<file path="src/rtl/buffer_reader.sv">
// buffer_reader: first-word-fall-through FIFO that re-times buffer_unit words onto a valid/ready stream with out_last.
// Optional BUFFER_READER_STALL_CNT_EN adds stall_cnt, a saturating count of refused-word cycles.
`ifndef FEATURE_IN_WIDTH
`define FEATURE_IN_WIDTH 16
`endif
module buffer_reader #(
   parameter int DATA_WIDTH = `FEATURE_IN_WIDTH,
   parameter int DEPTH      = 4,
   parameter int FRAME_LEN  = 16
) (
   input  logic                    clk,
   input  logic                    rst,
   input  logic                    flush,
   input  logic [DATA_WIDTH-1:0]   buf_data,
   input  logic                    buf_valid,
   output logic                    buf_hold,
   output logic [DATA_WIDTH-1:0]   out_data,
   output logic                    out_valid,
   input  logic                    out_ready,
   output logic                    out_last,
   output logic [$clog2(DEPTH):0]  fifo_count
`ifdef BUFFER_READER_STALL_CNT_EN
   ,
   output logic [15:0]             stall_cnt
`endif
);
   localparam int AW = $clog2(DEPTH);
   localparam int FW = FRAME_LEN > 1 ? $clog2(FRAME_LEN) : 1;
   logic [DATA_WIDTH-1:0] mem_q [DEPTH];
   logic [AW:0]   count_q, count_d;
   logic [AW-1:0] wptr_q, wptr_d, rptr_q, rptr_d;
   logic [FW-1:0] fidx_q, fidx_d;
   logic          full, empty, push, pop;
   always_comb begin
      full      = count_q == (AW+1)'(DEPTH);
      empty     = count_q == '0;
      buf_hold  = full;
      out_valid = ~empty;
      out_data  = empty ? '0 : mem_q[rptr_q];
      out_last  = ~empty & (fidx_q == FW'(FRAME_LEN-1));
      fifo_count = count_q;
      // flush discards whatever transfer coincides with it
      push      = buf_valid & ~full & ~flush;
      pop       = out_valid & out_ready & ~flush;
      count_d   = flush ? '0 : count_q + {{AW{1'b0}}, push} - {{AW{1'b0}}, pop};
      wptr_d    = flush ? '0 : push ? wptr_q + AW'(1) : wptr_q;
      rptr_d    = flush ? '0 : pop ? rptr_q + AW'(1) : rptr_q;
      fidx_d    = flush ? '0 : pop ? (fidx_q == FW'(FRAME_LEN-1) ? '0 : fidx_q + FW'(1)) : fidx_q;
   end
   always_ff @(posedge clk) begin
      if (rst) begin
         count_q <= '0;
         wptr_q  <= '0;
         rptr_q  <= '0;
         fidx_q  <= '0;
      end else begin
         count_q <= count_d;
         wptr_q  <= wptr_d;
         rptr_q  <= rptr_d;
         fidx_q  <= fidx_d;
      end
   end
   always_ff @(posedge clk) begin
      if (push) mem_q[wptr_q] <= buf_data;
   end
`ifdef BUFFER_READER_STALL_CNT_EN
   logic [15:0] stall_q, stall_d;
   always_comb begin
      stall_d   = flush ? '0 : (buf_valid & full & ~&stall_q) ? stall_q + 16'd1 : stall_q;
      stall_cnt = stall_q;
   end
   always_ff @(posedge clk) begin
      if (rst) stall_q <= '0;
      else     stall_q <= stall_d;
   end
`endif
endmodule

</file>
<file path="config.mk">
export PLATFORM = asap7
export DESIGN_NAME = buffer_reader
export DESIGN_NICKNAME = d
export VERILOG_FILES = /design/src/rtl/buffer_reader.sv
export SDC_FILE = /design/constraint.sdc
export NUM_CORES = 1
export LEC_CHECK = 0
export BUFFER_PORTS_ARGS = -buffer_cell BUFx2_ASAP7_75t_R
export CAP_MARGIN = 10
export CORE_UTILIZATION = 45
export CORNER = BC
export CTS_CLUSTER_DIAMETER = 10
export DETAILED_ROUTE_END_ITERATION = 10
export PLACE_DENSITY = 0.71
export SYNTH_ARGS = -nofsm -noshare
export SYNTH_HDL_FRONTEND = slang
export SYNTH_SLANG_ARGS = --single-unit
</file>
<file path="constraint.sdc">
# times in ps, capacitances in fF
create_clock -name clk -period 660 [get_ports clk]
set_input_delay 132 -clock clk [delete_from_list [all_inputs] [get_ports clk]]
set_output_delay 132 -clock clk [all_outputs]
set_load 1 [all_outputs]
</file>
==> results.md, run 1 <==
* Status: finished clean
* Hold Path Stages at 2
* Sink Count at 77
* CTS Buffer Depth at 2
* Share of the synthesized area in the top cell type at 0.438
* Mapped Avg Cell Area at 0.130 um^2
* Die ar. at 161 um^2
* Worst hold endpoint: rptr_q[0]
* Sequential fraction of design power at 0.545
* Synth-to-layout area growth at 8.91%
* Mapped Area at 51.2 um^2
* Crit path kind: reg -> out
* CTS tree: done
* IO buf count at 42
* Cell row count at 39
* Power Density at 7680 mW/mm^2
* Max-cap viol count at 0
* Ys Warns at 1
* Adder-Cell Fraction of Synth Area at 0.00398
* Worst Tran Pin Value at 214 ps
* Core Area at 112 um^2
* Synth top cells by count: DFFHQNx1, NOR2x1, AO21x1, INVx1, NAND2x1
* Via Count at 3087
* Cts hold-fix bufs at 0
* Fin Setup TNS at 0 ps
* Placement Cell Area at 54.1 um^2
* N_diodes at 0
* Sequential fraction of the synthesis area at 0.438
* Worst reg2reg setup slack at 395 ps
* Comb pwr share at 0.184
* Post-route DRC at 0
* RSZ-0062 raised after global routing: false
* Post-cts sizing count at 0
* RR Startpoint: fifo_count[1]
* R2r worst-path depth at 5
* Setup violations, final at 0
* Design area at 55.8 um^2
* Hold_sp: rptr_q[0]
* Final Max Slew Viols at 0
* Largest net degree at the start of global routing at 65
* Tmin final at 397 ps
* Switching share of power at 0.245
* Clock-pin slew on the worst setup and hold paths at 19 ps
* CP endpoint kind: output port
* Fin crit share at 0.602
* Routed Antenna Nets at 0
* Sw Pwr at 105 uW
* Slew headroom at 0.331
* Cell taking the most area after synthesis: DFFHQNx1
* Fmax at 2520 MHz
* Crit Path Max Fanout at 64
* CP Data Required Time at 528 ps
* Clock latency on the worst-skew pair at 47 ps
* Root Buffer: BUFx4
* Number of H-tree levels at 3
* GRT Total Usage at 0.0611
* Post-synthesis xor/xnor area fraction at 0.0250
* Int Pwr at 324 uW
* GP Congestion at 0.505
* Synthesized flop and latch total at 77
* Ys async rst share at 0
* HPWL Detailed at 504 um
* Global route overflow at 0
* Post-synthesis simple-gate area fraction at 0.221
* Post-synth net total at 417
* Share of layout cells above drive strength 1 at 0.333
* DRT iter0 DRCs at 72
* Detailed Routing Iterations Pass 1 at 4
* Final Net Count at 444
* CP arrival at 265 ps
* Die Y-Extent at 12.7 um
* Top post-synthesis cells by area: DFFHQNx1, NOR2x1, AO21x1
* Final hold violation count at 0
* Clock skew at 3.89 ps
* Largest family of logic cells by synthesized area: compound AO/OA/AOI/OAI gates
* Compound-gate portion of the synthesized area at 0.227
* Crit start category: flop
* Yosys cell types at 26
* Inserted Clock Buffers at 9
* Clock share of power at 0.271
* Syn Inst Count at 395
* Hold crit path type: reg -> reg
* I/O Pins at 43
* Routed WL at 776 um
* Worst r2r dst: mem_q[1][13]
* Drt wl/cell at 1.54 um
* Count leader, synth: DFFHQNx1
* Top FF cell, synth: DFFHQNx1
* Peak supply drop at 2.16 mV
* Vias per cell at 6.11
* Initial core utilization at 0.457
* Leakage at 0.0339 uW
* Die X at 12.7 um
* Global-route wire length before repair at 1280 um
* Setup Buffers After CTS at 0
* Vias in the first global route at 2952
==> registers in the layout, indices dropped and copies added (netlist names), named ones only <==
register / cells
fidx_q: 4
fifo_count: 3
rptr_q: 2
mem_q: 64
wptr_q: 2
==> power by group through the flow <==
stage          clock network (uW)  logic [uW]  registers, uW
6_report                      116        78.9            234
5_1_grt                       123        83.1            235
4_1_cts                       118        79.4            234
3_5_place_dp                    0        78.9            240
3_3_place_gp                    0        77.9            240
2_1_floorplan                   0        70.0            239
==> cells in the final DEF, fill, tap and decap left out <==
master    Yosys  layout
OA21x2       17      17
OA211x2      33      33
NAND2x1      34      34
AO21x1       51      51
AND3x1        6       6
XNOR2x2       4       4
DFFHQNx1     77      76
BUFx12        0       1
OR4x1         1       1
BUFx4f        3       3
BUFx4         0       9
OR2x2         2       2
XOR2x2        4       4
NOR2x1       67      67
NAND2x2       1       1
DFFHQNx2      0       1
AOI21x1       1       1
AO21x2       13      13
BUFx2        14      45
AND3x4        3       3
FAx1          1       1
OAI21x1       1       1
INVx1        43      43
OR5x1         1       1
AND2x2        6       6
OR3x1         3       3
==> stage by stage <==
stage | total power [uW] | setup WS, ps | hold slack (ps) | util | cells
3_3_place_gp | 318 | 317 | 46.9 | 0.483 | 489
3_5_place_dp | 319 | 314 | 47.9 | 0.483 | 489
6_report | 429 | 263 | 48.2 | 0.498 | 505
5_1_grt | 442 | 253 | 50.2 | 0.498 | 505
2_1_floorplan | 309 | 350 | 45.9 | - | 395
4_1_cts | 431 | 266 | 48.1 | 0.498 | 505
==> logic make-up (layout without fill, tap and decap cells) <==
group,after synthesis,count (layout)
and+or+nand+nor,124,124
AOI/OAI and AO/OA,116,116
DFF,77,77
buffers and inverters,69,101
xor gates and xnor gates,8,8
adders and majority gates,1,1
==> critical path, stage by stage (launching register included) <==
cell and delay [ps]:
DFFHQNx2 115, OA211x2 54, OA21x2 18, BUFx2 14
==> final cells by class <==
type,instances,area [um^2]
clock buffer,16,1.72
fill,591,56.2
inverter,43,1.88
multi-input combinational,249,24.4
sequential,77,22.5
tap,78,2.27
timing repair buffer,42,3.06
==> per-layer routing <==
layer | part of all wire | vias to the layer above | global-route usage | routed length [um]
M7 | 0 | - | 0 | 0
M6 | 0 | 0 | 0 | 0
M5 | 0.045 | 0 | 0.0309 | 35
M4 | 0.062 | 35 | 0.0179 | 48
M3 | 0.45 | 119 | 0.117 | 352
M2 | 0.44 | 1596 | 0.135 | 340
M1 | - | 1337 | - | -
==> worst max path at each step <==
stage                     slack, ps             to
after floorplan                 350  fifo_count[2]
after global placement          317    mem_q[1][9]
after detailed placement        314    mem_q[1][9]
after CTS                       266   out_data[10]
after global routing            253    out_data[0]
final                           263   out_data[11]
Power figures use the tool's default switching activity.
==> run 2: changes to the inputs <==
--- a/config.mk
+++ b/config.mk
@@ -5,13 +5,14 @@
 export SDC_FILE = /design/constraint.sdc
 export NUM_CORES = 1
 export LEC_CHECK = 0
+export ABC_AREA = 1
 export BUFFER_PORTS_ARGS = -buffer_cell BUFx2_ASAP7_75t_R
 export CAP_MARGIN = 10
 export CORE_UTILIZATION = 45
 export CORNER = BC
 export CTS_CLUSTER_DIAMETER = 10
 export DETAILED_ROUTE_END_ITERATION = 10
-export PLACE_DENSITY = 0.71
+export PLACE_DENSITY = 0.7
 export SYNTH_ARGS = -nofsm -noshare
 export SYNTH_HDL_FRONTEND = slang
 export SYNTH_SLANG_ARGS = --single-unit
==> constraint.sdc (replaced) <==
# times in ps, capacitances in fF
create_clock -name clk -period 370 [get_ports clk]
set_input_delay 74 -clock clk [delete_from_list [all_inputs] [get_ports clk]]
set_output_delay 74 -clock clk [all_outputs]
set_load 1 [all_outputs]
==> results.md, run 2 <==
* Yosys cell types at 21
* Root Buffer: BUFx4
* Max-cap viol count at 0
* Fin crit share at 0.843
* WL M2 at 407 um
* Final hold violation count at 0
* Top FF cell, synth: DFFHQNx1
* Count leader, synth: AO21x1
* CP endpoint: out_data[3]
* Core Area at 114 um^2
* Ys Warns at 1
* M4 WL at 78 um
* Clock latency on the worst-skew pair at 47 ps
* Final Net Count at 455
* Cts hold-fix bufs at 0
* Global route overflow at 0
* CP arrival at 238 ps
* Clock-pin slew on the worst setup and hold paths at 19 ps
* RSZ-0062 raised after global routing: false
* GRT Total Usage at 0.0759
* Drt wl/cell at 1.90 um
* HPWL Detailed at 642 um
* Detailed Routing Iterations Pass 1 at 3
* Hold crit path type: reg -> reg
* Buf+Inv Stages, Crit Path at 3
* CP endpoint kind: output port
* Final Max Slew Viols at 0
* Die ar. at 165 um^2
* Global-route wire length before repair at 1640 um
* Tmin final at 312 ps
* Post-route DRC at 0
* Vias in the first global route at 3540
* Critical path's largest stage delay at 40 ps
* R2r worst-path depth at 5
* Status: finished clean
* I/O Pins at 43
* Worst r2r dst: mem_q[2][15]
* Vias per cell at 7.04
* Setup Buffers After CTS at 0
* Most frequent cells in the layout: AO21x1, DFFHQNx1, OAI21x1, BUFx2, INVx1
* Clock skew at 3.46 ps
* Highest routed layer: M5
* RR Startpoint: fifo_count[1]
* Share of layout cells above drive strength 1 at 0.176
* Via Count at 3626
* Mapped Avg Cell Area at 0.131 um^2
* Wire length on M3 at 462 um
* Cell taking the most area after synthesis: DFFHQNx1
* Power Density at 12800 mW/mm^2
* Synth-to-layout area growth at 9.21%
* Leakage at 0.0322 uW
* Worst reg2reg setup slack at 123 ps
* Register with the most flip-flops: mem_q
* Cell row count at 39
* Synth top cells by count: AO21x1, DFFHQNx1, OAI21x1, INVx1, BUFx2
* Top post-synthesis cells by area: DFFHQNx1, AO21x1, OAI21x1
* Ys async rst share at 0
* Hold Path Stages at 1
* Setup violations, final at 0
* Fin Setup TNS at 0 ps
* Cell repeated most along the worst path: AO21x1
* Leading cell type in the layout, fill and taps excluded: AO21x1
* CTS Buffer Depth at 2
* Inserted Clock Buffers at 9
* Sequential fraction of the synthesis area at 0.424
* Synthesized flop and latch total at 77
* Die X at 12.8 um
* CP Data Required Time at 296 ps
* Peak supply drop at 5.24 mV
* Routed Antenna Nets at 0
* CTS tree: done
* Routed WL at 976 um
* Crit path max-delay cell type: INVx1
* Largest delay contributor family on the critical path: buffers and inverters
* Hold_ws at 42.0 ps
* Largest register FFs at 64
* Crit Path Max Fanout at 19
* Largest net degree at the start of global routing at 37
* Crit path kind: reg -> out
* Worst Tran Pin Value at 109 ps
* Initial core utilization at 0.465
* Post-synth net total at 425
* Crit start category: flop
* GP Congestion at 0.505
* Syn Inst Count at 403
* Post-cts sizing count at 0
* N_diodes at 0
* Share of the synthesized area in the top cell type at 0.424
* Levels on crit path at 6
* DRT iter0 DRCs at 62
* Mapped Area at 52.9 um^2
* Slew headroom at 0.660
* Fmax at 3210 MHz
* Number of H-tree levels at 3
* Die Y-Extent at 12.8 um
* IO buf count at 42
* Worst-path cell chain: INVx1 -> BUFx3 -> AO21x1 -> AO21x1 -> AOI21x1 -> BUFx2
* Sink Count at 77
-- run 2: changes by cell type after synthesis, moves of 10 or more --
cell / change
OA211x2: -33
INVx1: -10
OA21x2: -16
AOI21x1: +17
AO21x2: -13
AO21x1: +80
NOR2x1: -53
OAI21x1: +67
NAND2x1: -24
-- run 2: cells by family (layout without fill, tap and decap cells) --
family | after synthesis | after routing | share of synthesized area
XOR/XNOR | 2 | 2 | 0.00606
flip-flops | 77 | 77 | 0.424
buffers and inverters | 63 | 97 | 0.0769
AO/OA/AOI/OAI | 219 | 219 | 0.412
AND/OR/NAND/NOR | 41 | 41 | 0.0766
adder cells (fa/ha/maj) | 1 | 1 | 0.00386
-- run 2: layout make-up --
| cell class | instances | area [um^2] |
|---|---|---|
| clock buffer | 12 | 1.39 |
| clock inverter | 3 | 0.219 |
| fill | 594 | 56.0 |
| inverter | 35 | 1.56 |
| multi-input combinational | 263 | 26.4 |
| sequential | 77 | 22.5 |
| tap | 78 | 2.27 |
| timing repair buffer | 47 | 3.50 |
-- run 2: worst min-delay path by stage --
stage	endpoint	slack (ps)	from
6_report	fidx_q[1]	42	fidx_q[1]
5_1_grt	fidx_q[1]	44	fidx_q[1]
4_1_cts	fidx_q[1]	42	fidx_q[1]
3_5_place_dp	fidx_q[1]	41	fidx_q[1]
3_3_place_gp	fidx_q[1]	41	fidx_q[1]
2_1_floorplan	fidx_q[1]	39	fidx_q[1]
-- run 2: worst register-to-register path: cells and delay by family, from the launching register on --
kind             cells  stage delay, ps
flip-flops           1              55
AND/OR/NAND/NOR      3             132
AO/OA/AOI/OAI        2              46
-- run 2: power by group --
| part | total [uW] | switching [uW] | leakage (uW) | internal [uW] |
|---|---|---|---|---|
| sequential | 402 | 23.0 | 0.0111 | 379 |
| combinational | 136 | 68.4 | 0.0198 | 67.3 |
| clock | 203 | 110 | 0.00123 | 93.4 |
| total | 740 | 201 | 0.0322 | 539 |
-- run 2: metal layers --
layer / up-vias / GRT usage
M1: 1434 / -
M2: 1988 / 0.178
M3: 169 / 0.148
M4: 35 / 0.0215
M5: 0 / 0.0245
M6: 0 / 0
M7: - / 0
-- run 2: through the flow --
| step | area (um^2) | power (uW) | setup slack (ps) | utilization | instances |
|---|---|---|---|---|---|
| after floorplan | 52.9 | 532 | 144 | - | 403 |
| after global placement | 56.2 | 547 | 105 | 0.494 | 500 |
| after detailed placement | 56.2 | 550 | 103 | 0.494 | 500 |
| after CTS | 57.8 | 743 | 59.8 | 0.508 | 515 |
| after global routing | 57.8 | 760 | 47.9 | 0.508 | 515 |
| final | 57.8 | 740 | 58.3 | 0.508 | 515 |
